`src/rtl/fb_pkg.sv`:
```
// Shared types and geometry for the framebuffer port arbiter.
package fb_pkg;

    localparam int FB_W       = 320;
    localparam int FB_H       = 240;
    localparam int NUM_PIXELS = FB_W * FB_H;
    localparam int ADDR_W     = 17;
    localparam int PIX_W      = 12;

    typedef enum logic [2:0] {
        IDLE,
        CLEAR,
        RENDER,
        DRAIN,
        DONE
    } fb_state_t;

    // One buffered renderer write.
    typedef struct packed {
        logic [ADDR_W-1:0] addr;
        logic [PIX_W-1:0]  data;
    } fb_wr_t;

endpackage

```
`src/rtl/fb_wr_fifo.sv`:
```
// Small synchronous FIFO of renderer writes with push/pop/flush.
// Push while full and pop while empty are ignored; flush wins over both.
module fb_wr_fifo
    import fb_pkg::*;
#(
    parameter int DEPTH = 4
) (
    input  logic                           clk,
    input  logic                           rst,
    input  logic                           push,
    input  logic                           pop,
    input  logic                           flush,
    input  fb_wr_t                         din,
    output fb_wr_t                         dout,
    output logic                           full,
    output logic                           empty,
    output logic [$clog2(DEPTH+1)-1:0]     level
);

    localparam int PTR_W = (DEPTH > 1) ? $clog2(DEPTH) : 1;
    localparam int LVL_W = $clog2(DEPTH+1);

    fb_wr_t             mem_q [DEPTH];
    fb_wr_t             mem_d [DEPTH];
    logic [PTR_W-1:0]   wr_ptr_q, wr_ptr_d;
    logic [PTR_W-1:0]   rd_ptr_q, rd_ptr_d;
    logic [LVL_W-1:0]   cnt_q, cnt_d;
    logic               do_push;
    logic               do_pop;

    assign full    = (cnt_q == LVL_W'(DEPTH));
    assign empty   = (cnt_q == '0);
    assign level   = cnt_q;
    assign dout    = mem_q[rd_ptr_q];
    assign do_push = push && !full;
    assign do_pop  = pop && !empty;

    // Next pointers, occupancy and storage contents.
    always_comb begin
        mem_d    = mem_q;
        wr_ptr_d = wr_ptr_q;
        rd_ptr_d = rd_ptr_q;
        cnt_d    = cnt_q;
        if (flush) begin
            wr_ptr_d = '0;
            rd_ptr_d = '0;
            cnt_d    = '0;
        end else begin
            if (do_push) begin
                mem_d[wr_ptr_q] = din;
                wr_ptr_d        = wr_ptr_q + PTR_W'(1);
            end
            if (do_pop) begin
                rd_ptr_d = rd_ptr_q + PTR_W'(1);
            end
            case ({do_push, do_pop})
                2'b10:   cnt_d = cnt_q + LVL_W'(1);
                2'b01:   cnt_d = cnt_q - LVL_W'(1);
                default: cnt_d = cnt_q;
            endcase
        end
    end

    // Storage needs no reset; stale entries are never visible past the pointers.
    always_ff @(posedge clk) begin
        mem_q <= mem_d;
    end

    // Pointer and occupancy registers.
    always_ff @(posedge clk or posedge rst) begin
        if (rst) begin
            wr_ptr_q <= '0;
            rd_ptr_q <= '0;
            cnt_q    <= '0;
        end else begin
            wr_ptr_q <= wr_ptr_d;
            rd_ptr_q <= rd_ptr_d;
            cnt_q    <= cnt_d;
        end
    end

endmodule

```
`src/rtl/fb_port_arbiter.sv`:
```
// Framebuffer BRAM port owner: display reads have strict priority, renderer
// writes are buffered and drained in read-free cycles, frame progress tracked.
// Optional macro CLEAR_ON_START_EN: frame_start first sweeps the whole buffer
// with CLEAR_COLOR before renderer writes are accepted.
module fb_port_arbiter
    import fb_pkg::*;
#(
    parameter int               NUM_PIXELS  = fb_pkg::NUM_PIXELS,
    parameter int               ADDR_W      = fb_pkg::ADDR_W,
    parameter int               PIX_W       = fb_pkg::PIX_W,
    parameter int               FIFO_DEPTH  = 4,
    parameter int               RD_LAT      = 1,
    parameter logic [PIX_W-1:0] CLEAR_COLOR = 12'h000
) (
    input  logic                                clk,
    input  logic                                rst,
    input  logic                                frame_start,
    input  logic                                disp_req,
    input  logic [ADDR_W-1:0]                   disp_addr,
    output logic [PIX_W-1:0]                    disp_data,
    output logic                                disp_data_vld,
    input  logic                                wr_valid,
    output logic                                wr_ready,
    input  logic [ADDR_W-1:0]                   wr_addr,
    input  logic [PIX_W-1:0]                    wr_data,
    output logic                                mem_we,
    output logic [ADDR_W-1:0]                   mem_addr,
    output logic [PIX_W-1:0]                    mem_din,
    input  logic [PIX_W-1:0]                    mem_dout,
    output logic                                frame_done,
    output logic                                addr_err,
    output logic [$clog2(FIFO_DEPTH+1)-1:0]     fifo_level
);

    localparam int                LVL_W     = $clog2(FIFO_DEPTH+1);
    localparam int                CNT_W     = $clog2(NUM_PIXELS+1);
    localparam logic [ADDR_W-1:0] LAST_ADDR = ADDR_W'(NUM_PIXELS-1);
    localparam logic [CNT_W-1:0]  LAST_CNT  = CNT_W'(NUM_PIXELS-1);
`ifdef CLEAR_ON_START_EN
    localparam fb_state_t         START_ST  = CLEAR;
`else
    localparam fb_state_t         START_ST  = RENDER;
`endif

    fb_state_t          state_q, state_d;
    logic [CNT_W-1:0]   acc_cnt_q, acc_cnt_d;
    logic               addr_err_q, addr_err_d;
    logic [RD_LAT-1:0]  rd_pipe_q, rd_pipe_d;
`ifdef CLEAR_ON_START_EN
    logic [ADDR_W-1:0]  clr_cnt_q, clr_cnt_d;
    logic               clr_we;
`endif

    logic               fifo_push;
    logic               fifo_pop;
    logic               fifo_flush;
    logic               fifo_full;
    logic               fifo_empty;
    logic [LVL_W-1:0]   fifo_lvl;
    fb_wr_t             fifo_din;
    fb_wr_t             fifo_head;
    logic               wr_accept;
    logic               in_range;

    assign fifo_din.addr = wr_addr;
    assign fifo_din.data = wr_data;

    fb_wr_fifo #(
        .DEPTH (FIFO_DEPTH)
    ) u_wr_fifo (
        .clk   (clk),
        .rst   (rst),
        .push  (fifo_push),
        .pop   (fifo_pop),
        .flush (fifo_flush),
        .din   (fifo_din),
        .dout  (fifo_head),
        .full  (fifo_full),
        .empty (fifo_empty),
        .level (fifo_lvl)
    );

    assign disp_data     = mem_dout;
    assign disp_data_vld = rd_pipe_q[RD_LAT-1];
    assign frame_done    = (state_q == DONE);
    assign addr_err      = addr_err_q;
    assign fifo_level    = fifo_lvl;

    // Handshake, port arbitration, frame accounting and next state.
    always_comb begin
        state_d    = state_q;
        acc_cnt_d  = acc_cnt_q;
        addr_err_d = addr_err_q;
        fifo_push  = 1'b0;
        fifo_pop   = 1'b0;
        fifo_flush = 1'b0;
        mem_we     = 1'b0;
        mem_addr   = disp_addr;
        mem_din    = CLEAR_COLOR;   // idle data bus parks at the clear colour
`ifdef CLEAR_ON_START_EN
        clr_cnt_d  = clr_cnt_q;
        clr_we     = 1'b0;
`endif

        // frame_start blocks the handshake so a restart never races a write.
        wr_ready  = (state_q == RENDER) && !fifo_full && !frame_start;
        wr_accept = wr_valid && wr_ready;
        in_range  = (wr_addr <= LAST_ADDR);

        // Reads own the port; writes (clear or buffered) only in read-free
        // cycles, and none on a restart cycle since pending writes are dropped.
        if (!disp_req && !frame_start) begin
`ifdef CLEAR_ON_START_EN
            if (state_q == CLEAR) begin
                clr_we   = 1'b1;
                mem_we   = 1'b1;
                mem_addr = clr_cnt_q;
                mem_din  = CLEAR_COLOR;
            end else
`endif
            if (!fifo_empty) begin
                mem_we   = 1'b1;
                mem_addr = fifo_head.addr;
                mem_din  = fifo_head.data;
                fifo_pop = 1'b1;
            end
        end

        // Out-of-range writes are consumed but only flagged.
        if (wr_accept) begin
            if (in_range) begin
                fifo_push = 1'b1;
                acc_cnt_d = acc_cnt_q + CNT_W'(1);
            end else begin
                addr_err_d = 1'b1;
            end
        end

        if (frame_start) begin
            state_d    = START_ST;
            acc_cnt_d  = '0;
            addr_err_d = 1'b0;
            fifo_flush = 1'b1;
`ifdef CLEAR_ON_START_EN
            clr_cnt_d  = '0;
`endif
        end else begin
            case (state_q)
                RENDER: begin
                    if (fifo_push && (acc_cnt_q == LAST_CNT)) begin
                        state_d = DRAIN;
                    end
                end
                DRAIN: begin
                    if (fifo_pop && (fifo_lvl == LVL_W'(1))) begin
                        state_d = DONE;
                    end
                end
`ifdef CLEAR_ON_START_EN
                CLEAR: begin
                    if (clr_we) begin
                        if (clr_cnt_q == LAST_ADDR) begin
                            clr_cnt_d = '0;
                            state_d   = RENDER;
                        end else begin
                            clr_cnt_d = clr_cnt_q + ADDR_W'(1);
                        end
                    end
                end
`endif
                default: ;
            endcase
        end
    end

    // Read-valid delay line matching the BRAM read latency.
    always_comb begin
        rd_pipe_d    = '0;
        rd_pipe_d[0] = disp_req;
        for (int i = 1; i < RD_LAT; i++) begin
            rd_pipe_d[i] = rd_pipe_q[i-1];
        end
    end

    // State and control registers.
    always_ff @(posedge clk or posedge rst) begin
        if (rst) begin
            state_q    <= IDLE;
            acc_cnt_q  <= '0;
            addr_err_q <= 1'b0;
            rd_pipe_q  <= '0;
`ifdef CLEAR_ON_START_EN
            clr_cnt_q  <= '0;
`endif
        end else begin
            state_q    <= state_d;
            acc_cnt_q  <= acc_cnt_d;
            addr_err_q <= addr_err_d;
            rd_pipe_q  <= rd_pipe_d;
`ifdef CLEAR_ON_START_EN
            clr_cnt_q  <= clr_cnt_d;
`endif
        end
    end

endmodule
```
`config.mk`:
```
export PLATFORM = ihp-sg13g2
export DESIGN_NAME = fb_port_arbiter
export DESIGN_NICKNAME = d
export VERILOG_FILES = /design/src/rtl/fb_pkg.sv /design/src/rtl/fb_wr_fifo.sv /design/src/rtl/fb_port_arbiter.sv
export SDC_FILE = /design/constraint.sdc
export NUM_CORES = 1
export LEC_CHECK = 0
export ABC_AREA = 1
export BUFFER_PORTS_ARGS = -buffer_cell sg13g2_buf_2
export CORE_ASPECT_RATIO = 0.75
export CORE_MARGIN = 20
export CORE_UTILIZATION = 52
export CTS_CLUSTER_DIAMETER = 40
export DETAILED_ROUTE_END_ITERATION = 8
export PLACE_DENSITY = 0.78
export SLEW_MARGIN = 20
export SYNTH_ARGS = -nofsm -noshare
export SYNTH_HDL_FRONTEND = slang
export SYNTH_SLANG_ARGS = --single-unit
export TNS_END_PERCENT = 10
```
`constraint.sdc`:
```
create_clock -name clk -period 1.3 [get_ports clk]
set_clock_uncertainty 0.1 [all_clocks]
set_input_delay 0.065 -clock clk [delete_from_list [all_inputs] [get_ports clk]]
set_output_delay 0.065 -clock clk [all_outputs]
set_load 0.05 [all_outputs]
```
==> results.py, run 1 <==
metrics = {
    "status": {
        "status": "finished with violations",
        "violations": "max-fanout violations, negative setup slack",
    },
    "yosys": {
        "ys_seq_area_share_pct": 54.5,
        "yosys_warnings": 1,
        "synth.top_cell.area_share_pct": 54.5,
        "synth-main-ff-cell": "dfrbpq_1",
        "ys_types": 30,
        "syn_inst": 847,
        "ys_top_cells_by_area": "dfrbpq_1, o21ai_1, nand2_1, inv_1, a21oi_1",
        "ys_seq_elements": 145,
        "yosysTopAreaCell": "dfrbpq_1",
        "syn_avg_cell_area_um2": 15.4,
        "synth_area_um2": 13000,
    },
    "pwr": {
        "p_per_area_nw_per_um2": 768,
        "ir_drop_v": 0.0214,
        "clkPwrFrac_pct": 35.7,
        "p_comb_share_pct": 18.1,
        "power_uw": 15000,
        "p_leak_uw": 0.501,
        "p_seq_share_pct": 46.2,
        "power_switching_share_pct": 22.3,
        "power.switching_uw": 3350,
        "intPower_uw": 11600,
    },
    "placement": {
        "finalWeightedCongestion": 0.510,
        "placed_cell_area_um2": 15400,
        "dp_hpwl_um": 18900,
        "io_buffers": 87,
    },
    "cts": {
        "clk_pin_slew_worst_paths_ps": 30,
        "cts_buffers": 49,
        "cts_buffer_depth": 3,
        "worstSkewPairLatency_ps": 370,
        "cts.root.buffer_cell": "buf_8",
        "cts_sinks": 145,
        "htreeDepth": 5,
        "cts_tree": "built",
    },
    "sta": {
        "fmax_mhz": 663,
        "rsz0062_at_grt": "yes",
        "whs_ps": 26.6,
        "slew_violations": 0,
        "relSlewSlack_pct": 90.0,
        "drv_fanout": 1,
        "finalSetupTns_ps": -19140,
        "setup_ws_ps": -207,
        "final.min_clock_period_ps": 1510,
        "setup_viol": 163,
        "final_hold_viol_count": 0,
        "min_period_over_period_pct": 116,
        "tightest_slew_ps": 250,
    },
    "cells_and_area": {
        "nets": 1287,
        "postLayoutCoreUtil_pct": 80.8,
        "final_area_um2": 19500,
        "synthToLayoutAreaGrowth_pct": 49.5,
        "num-fill-cells": 810,
        "drive_above_1_share_pct": 24.8,
        "n_antenna_cell": 0,
    },
    "die": {
        "die_area_um2": 39500,
        "rows": 35,
        "tap_cells": 0,
        "initial_core_util_pct": 54.0,
        "ios": 112,
        "coreArea_um2": 24100,
        "die_h_um": 177,
        "die_w_um": 223,
    },
    "global_route": {
        "grt_max_degree": 17,
        "grt_pass1_wl_um": 44200,
        "grt_usage_pct": 9.54,
        "grt_pass1_vias": 6719,
        "globalRoute.totalOverflow": 0,
        "antenna_found_initial": 0,
    },
    "route": {
        "drc": 0,
        "wl_metal4_um": 2050,
        "metal3_length_um": 13100,
        "via_per_inst": 5.84,
        "routed_wl_um": 32600,
        "wirelength_metal2_um": 17400,
        "drt_iter0_drc": 443,
        "vias": 7218,
        "wl_per_cell_um": 26.3,
        "drtAntennaViolNets": 0,
        "dr.pass1.iters": 4,
    },
    "min_path": {
        "hold_depth": 6,
        "holdPathEnd": "addr_err",
        "hold_path.class": "input port to flop",
        "min_from": "wr_valid",
    },
    "critical_path": {
        "crit_slowest_cell": "dfrbpq_1",
        "end_kind": "flop",
        "critPathKind": "flop to flop",
        "crit_arrival_ps": 1650,
        "crit_fanout": 8,
        "required_ps": 1440,
        "r2r_setup_slack_ps": -210,
        "cp_slowest_stage_delay_ps": 180,
        "worstSetupStartpointType": "flop",
        "r2r_start": "state_q[1]",
        "r2r_cells": 11,
        "cpMostUsedCell": "nand2_2",
        "r2r-end": "u_wr_fifo.mem_q[81]",
        "path_cells": "nor2b_2 -> nand2_2 -> nor3_2 -> nand2_2 -> buf_2 -> nor2_2 -> nand2_2 -> buf_8 -> buf_8 -> nand2_1 -> o21ai_1",
    },
    "run": {
        "max_cap_violations": 0,
    },
}
-- cell families after synthesis --
family,share of synthesized area (%)
multiplexers,2.37
XOR/XNOR,0.111
other,0.0557
AO/OA/AOI/OAI,17.0
flip-flops,54.5
buffers and inverters,8.57
AND/OR/NAND/NOR,17.4
-- how the worst max path moves through the flow --
stage	from	end
after floorplan	state_q[1]	u_wr_fifo.level[2]
after global placement	wr_addr[12]	u_wr_fifo.mem_q[103]
final	state_q[1]	u_wr_fifo.mem_q[81]
after detailed placement	state_q[1]	u_wr_fifo.mem_q[100]
after global routing	state_q[1]	u_wr_fifo.mem_q[5]
after CTS	u_wr_fifo.level[2]	mem_addr[15]
-- cell usage after synthesis, drive strengths merged, types with 3 or more instances --
master and instances:
nor3 19, nand3 23, nor2b 7, buf 66, mux2 17, nor2 47, dfrbpq 145, nand2 151
a21oi 50, and2 3, nand4 3, o21ai 192, nand2b 25, inv 91
-- sequential cells by signal (all words and copies together) (netlist names) --
name                cells
u_wr_fifo.mem_q       116
acc_cnt_q              17
state_q                 3
u_wr_fifo.rd_ptr_q      2
u_wr_fifo.level         3
u_wr_fifo.wr_ptr_q      2
disp_data_vld           1
addr_err                1
-- through the flow --
step	setup WS, ps	instances
after floorplan	-36.7	962
after global placement	-98.6	1115
after detailed placement	-122	1115
after CTS	-134	1219
after global routing	-282	1237
final	-207	1237
-- routing by layer --
| layer | global-route usage (%) | vias up | share of wire (%) |
|---|---|---|---|
| Metal1 | - | 3526 | - |
| Metal2 | 24.7 | 3340 | 53 |
| Metal3 | 14.5 | 347 | 40 |
| Metal4 | 0.0447 | 5 | 6.3 |
| Metal5 | 0 | - | 0.12 |
-- cell usage in the layout (no fill, tap or decap), types with 27 or more instances in the layout --
master         instances
dlygate4sd3_1         32
o21ai_1              192
nand2_1              132
inv_1                100
buf_1                 60
tiehi                116
buf_8                101
a21oi_1               27
buf_2                 84
nor2_1                39
dfrbpq_1             140
buf_16                34
-- cell type report --
| class | instances | area (µm²) | area share (%) |
|---|---|---|---|
| inverters | 91 | 535 | 2.75 |
| clock inverters | 15 | 81.6 | 0.419 |
| repair buffers | 277 | 4360 | 22.4 |
| multi-input cells | 544 | 5060 | 26.0 |
| flip-flops and latches | 145 | 7110 | 36.5 |
| clock buffers | 49 | 1500 | 7.72 |
| tie cells | 116 | 842 | 4.32 |
-- power by group through the flow --
stage	Clock (µW)	Combinational [µW]	Sequential (µW)
5_1_grt	5550	2910	6950
4_1_cts	5310	2390	6880
2_1_floorplan	0	1300	6890
6_report	5350	2720	6920
3_5_place_dp	0	1930	6910
3_3_place_gp	0	1880	6900
-- critical path, delay by kind of cell, from the launching register on --
| kind | cells | cell delay, ps |
|---|---|---|
| simple gates | 7 | 690 |
| buf+inv | 3 | 330 |
| compound gates | 1 | 70 |
| flops | 1 | 180 |
-- timing repair --
| item | in CTS | in global routing |
|---|---|---|
| pin swaps | 5 | 27 |
| hold endpoints to repair | 124 | 0 |
| setup endpoints to repair | 155 | 171 |
| hold buffers | 32 | 0 |
| resized for setup | 133 | 109 |
| setup buffers | 8 | 18 |
Note: power is estimated with default switching activity, not from simulation.
==> run 2: changes to the inputs <==
CORE_UTILIZATION = 53   (was 52)
CTS_BUF_LIST = sg13g2_buf_8   (was default)
PLACE_DENSITY = 0.8   (was 0.78)
SLEW_MARGIN = default   (was 20)
==> results.py, run 2 (synthesis gave the netlist of run 1 again) <==
metrics = {
    "status": {
        "status": "finished with violations",
        "violations": "max-fanout violations, negative setup slack",
    },
    "pwr": {
        "power_switching_share_pct": 22.5,
        "p_leak_uw": 0.507,
        "intPower_uw": 10800,
        "p_seq_share_pct": 49.7,
        "clkPwrFrac_pct": 30.8,
        "p_comb_share_pct": 19.5,
        "power.switching_uw": 3130,
        "power_uw": 13900,
        "p_per_area_nw_per_um2": 738,
        "ir_drop_v": 0.0122,
    },
    "cells_and_area": {
        "num-fill-cells": 858,
        "fin_cells": 1227,
        "nets": 1277,
        "layout_common_cells": "o21ai_1, dfrbpq_1, nand2_1",
        "top_regs": "u_wr_fifo.mem_q (116), acc_cnt_q (17)",
        "n_antenna_cell": 0,
        "top_register": "u_wr_fifo.mem_q",
        "synthToLayoutAreaGrowth_pct": 44.5,
        "final_common_cell": "o21ai_1",
        "largest_reg_flops": 116,
        "drive_above_1_share_pct": 24.6,
    },
    "route": {
        "vias": 7044,
        "drtAntennaViolNets": 0,
        "drt_iter0_drc": 454,
        "via_per_inst": 5.74,
        "dr.pass1.iters": 5,
        "routed_wl_um": 30800,
        "wl_per_cell_um": 25.1,
        "drc": 0,
    },
    "sta": {
        "relSlewSlack_pct": 90.6,
        "fmax_mhz": 677,
        "tightest_slew_ps": 235,
        "setup_viol": 160,
        "min_period_over_period_pct": 114,
        "drv_fanout": 1,
        "final_hold_viol_count": 0,
        "final.min_clock_period_ps": 1480,
        "rsz0062_at_grt": "yes",
        "setup_ws_ps": -176,
        "slew_violations": 0,
    },
    "die": {
        "ios": 112,
        "die_area_um2": 38900,
        "die_h_um": 176,
        "die_w_um": 221,
        "initial_core_util_pct": 54.6,
        "coreArea_um2": 23900,
        "rows": 35,
        "tap_cells": 0,
    },
    "critical_path": {
        "crit_fanout": 8,
        "required_ps": 1360,
        "crit_arrival_ps": 1540,
        "end_kind": "flop",
        "crit_slowest_cell": "dfrbpq_1",
        "path_cells": "nor2b_2 -> nand2_2 -> nor3_2 -> nand2_2 -> buf_8 -> inv_8 -> nand3_1 -> buf_2 -> buf_8 -> buf_8 -> o21ai_1",
        "cpMostUsedCell": "buf_8",
        "critPathKind": "flop to flop",
        "worstSetupStartpointType": "flop",
        "cp_slowest_stage_delay_ps": 170,
        "path_delay_family": "simple AND/OR/NAND/NOR gates",
        "worst-path-buf-inv": 5,
    },
    "placement": {
        "placed_cells": 1109,
        "finalWeightedCongestion": 0.510,
        "io_buffers": 87,
        "dp_hpwl_um": 19000,
    },
    "global_route": {
        "grt_pass1_vias": 6872,
        "globalRoute.totalOverflow": 0,
        "grt_pass1_wl_um": 43700,
        "grt_max_degree": 17,
        "grt_usage_pct": 9.50,
        "antenna_found_initial": 0,
    },
    "cts": {
        "cts_tree": "built",
        "cts_buffer_depth": 3,
        "clk_pin_slew_worst_paths_ps": 30,
        "cts_buffers": 49,
        "cts_sinks": 145,
        "cts.root.buffer_cell": "buf_8",
        "htreeDepth": 5,
        "worstSkewPairLatency_ps": 300,
    },
    "min_path": {
        "hold_path.class": "input port to async pin",
    },
    "run": {
        "max_cap_violations": 0,
    },
}
run 2: changes by cell type in the layout (fill, tap and decap cells not counted), sizes merged:
cell         delta
buf             -9
dlygate4sd3     -1
run 2: cell type report:
type / instances / area, µm² / area share, %
Sequential cell: 145 / 7110 / 37.8
Clock buffer: 49 / 1160 / 6.13
Tie cell: 116 / 842 / 4.47
Timing Repair Buffer: 267 / 4070 / 21.6
Multi-Input combinational cell: 544 / 5050 / 26.8
Clock inverter: 15 / 81.6 / 0.433
Inverter: 91 / 535 / 2.84
run 2: final timing paths:
| kind | start | to | slack [ps] | cells after the start |
|---|---|---|---|---|
| hold reg to reg | u_wr_fifo.mem_q[91] | u_wr_fifo.mem_q[91] | 190 | 2 |
| setup / recovery | state_q[1] | u_wr_fifo.mem_q[55] | -180 | 11 |
| setup reg to reg | state_q[1] | u_wr_fifo.mem_q[55] | -180 | 11 |
| max in group asynchronous | rst | u_wr_fifo.level[2] | 780 | 3 |
| min in group clk | mem_dout[10] | disp_data[10] | 30 | 0 |
| hold / removal | rst | acc_cnt_q[9] | 20 | 2 |
run 2: stage by stage:
step	TNS (ps)	instance area [µm²]	hold slack, ps	util (%)	worst slack [ps]
after floorplan	-36.7	13900	-2.77	-	-36.7
after global placement	-4920	15300	30.2	64.2	-113
after detailed placement	-8120	15300	30.2	64.2	-130
after CTS	-9640	17900	-38.8	75.1	-100
after global routing	-26160	18800	19.8	78.9	-246
final	-13780	18800	18.2	78.9	-176
run 2: what timing repair did:
action | in CTS | in global routing
hold buffers | 30 | 1
setup buffers | 9 | 14
gates resized for setup | 141 | 92
pin swaps | 10 | 19
setup endpoints to repair | 155 | 167
hold endpoints to repair | 120 | 4
run 2: power by group through the flow:
stage	logic (µW)	clock network (µW)	registers (µW)
after floorplan	1300	0	6890
after global placement	1880	0	6900
after detailed placement	1940	0	6910
after CTS	2330	4240	6870
after global routing	2920	4510	6940
final	2710	4280	6910
run 2: per-layer routing:
metal   GRT usage (%)  routed length, µm  part of all wire [%]
Metal2           23.3              16300                    53
Metal5              0                  8                 0.026
Metal4          0.262               1700                   5.5
Metal3           15.4              12800                    42
==> run 3: changes to the inputs <==
HOLD_SLACK_MARGIN = 0.08   (was default)
==> results.py, run 3 (synthesis gave the netlist of run 1 again) <==
metrics = {
    "status": {
        "violations": "max-fanout violations, negative setup slack",
        "status": "finished with violations",
    },
    "placement": {
        "post-place-ws_ps": -130,
        "placed_cells": 1109,
        "io_buffers": 87,
        "finalWeightedCongestion": 0.510,
        "dp_hpwl_um": 19000,
    },
    "cts": {
        "cts_sinks": 145,
        "cts_buffers": 49,
        "cts_tree": "built",
        "htreeDepth": 5,
        "cts.root.buffer_cell": "buf_8",
        "cts_buffer_depth": 3,
        "worstSkewPairLatency_ps": 300,
        "clk_pin_slew_worst_paths_ps": 30,
    },
    "sta": {
        "whs_ps": 138,
        "drv_fanout": 1,
        "setup_viol": 162,
        "tightest_slew_ps": 245,
        "fmax_mhz": 673,
        "rsz0062_at_grt": "yes",
        "slew_violations": 0,
        "setup_ws_ps": -185,
        "min_period_over_period_pct": 114,
        "relSlewSlack_pct": 90.2,
        "final_hold_viol_count": 0,
        "final.min_clock_period_ps": 1490,
    },
    "cells_and_area": {
        "top_register": "u_wr_fifo.mem_q",
        "layout_common_cells": "o21ai_1, dfrbpq_1, nand2_1",
        "postLayoutCoreUtil_pct": 79.6,
        "multi_input_area_um2": 5010,
        "top_regs": "u_wr_fifo.mem_q (116), acc_cnt_q (17)",
        "largest_reg_flops": 116,
        "fin_cells": 1243,
        "drive_above_1_share_pct": 23.7,
        "n_antenna_cell": 0,
        "final_common_cell": "o21ai_1",
        "nets": 1293,
        "synthToLayoutAreaGrowth_pct": 45.8,
        "num-fill-cells": 832,
        "regArea_um2": 7110,
    },
    "min_path": {
        "hold_path.class": "input port to flop",
        "min_from": "disp_req",
        "hold_depth": 2,
        "holdPathEnd": "disp_data_vld",
    },
    "critical_path": {
        "critPathKind": "flop to flop",
        "r2r_start": "state_q[1]",
        "worstSetupStartpointType": "flop",
        "crit_fanout": 8,
        "r2r-end": "u_wr_fifo.mem_q[27]",
        "r2r_cells": 10,
        "required_ps": 1350,
        "crit_arrival_ps": 1530,
        "r2r_setup_slack_ps": -190,
        "end_kind": "flop",
    },
    "global_route": {
        "antenna_found_initial": 0,
        "grt_pass1_vias": 6909,
        "grt_usage_pct": 9.71,
        "globalRoute.totalOverflow": 0,
        "grt_pass1_wl_um": 44600,
        "grt_max_degree": 17,
    },
    "die": {
        "ios": 112,
        "die_area_um2": 38900,
        "initial_core_util_pct": 54.6,
        "die_h_um": 176,
        "tap_cells": 0,
        "die_w_um": 221,
        "coreArea_um2": 23900,
        "rows": 35,
    },
    "run": {
        "max_cap_violations": 0,
    },
    "route": {
        "via_per_inst": 5.73,
        "routed_wl_um": 31900,
        "wl_metal4_um": 1650,
        "wirelength_metal2_um": 17100,
        "drtAntennaViolNets": 0,
        "drt_iter0_drc": 482,
        "wl_per_cell_um": 25.6,
        "top_layer": "Metal5",
        "dr.pass1.iters": 5,
        "drc": 0,
        "vias": 7119,
        "metal3_length_um": 13000,
    },
    "pwr": {
        "power_uw": 13900,
        "p_leak_uw": 0.501,
        "p_per_area_nw_per_um2": 733,
        "ir_drop_v": 0.0117,
    },
}
==> run 3: layer usage <==
metal | track usage, % | up-vias
Metal5 | 0 | -
Metal4 | 0.239 | 8
Metal3 | 15.6 | 273
Metal2 | 23.9 | 3291
Metal1 | - | 3547
==> run 3: stage by stage <==
stage	TNS [ps]	area (µm²)
finish	-14500	19000
global route	-25260	19000
CTS	-9640	18100
detailed placement	-8120	15300
global placement	-4920	15300
floorplan	-36.7	13900
==> run 3: worst max-delay path: stages (launching register included) <==
cell and delay (ps):
dfrbpq_1 170, nor2b_2 110, nand2_2 60, nor3_2 120, nand2_2 120, buf_8 110
inv_8 20, nand3_1 110, buf_4 140, buf_2 100, o21ai_1 150
==> run 3: final cells by class <==
type,count,area share (%)
Timing Repair Buffer,283,22.5
Tie cell,116,4.43
Clock inverter,15,0.429
Sequential cell,145,37.4
Clock buffer,49,6.08
Inverter,91,2.81
Multi-Input combinational cell,544,26.4
==> run 3: power by group <==
group	switching [µW]	internal (µW)	total (µW)
Combinational	1480	1290	2770
Clock	1480	2790	4260
Sequential	197	6710	6900
Total	3150	10800	13900
==> run 3: worst max-delay path by stage <==
stage,from,endpoint,depth (start not counted)
after floorplan,state_q[1],u_wr_fifo.level[2],9
after global placement,wr_addr[10],u_wr_fifo.mem_q[60],12
after detailed placement,wr_addr[12],u_wr_fifo.mem_q[60],12
after CTS,state_q[1],u_wr_fifo.mem_q[111],9
after global routing,state_q[1],u_wr_fifo.wr_ptr_q[1],10
final,state_q[1],u_wr_fifo.mem_q[27],10
==> run 3: what timing repair did <==
action,4_1_cts,5_1_grt
gates resized for setup,141,82
setup buffers,9,17
gates cloned,0,0
hold endpoints to repair,136,4
pin swaps,10,15
endpoints found under the setup margin,155,166
hold buffers,43,1
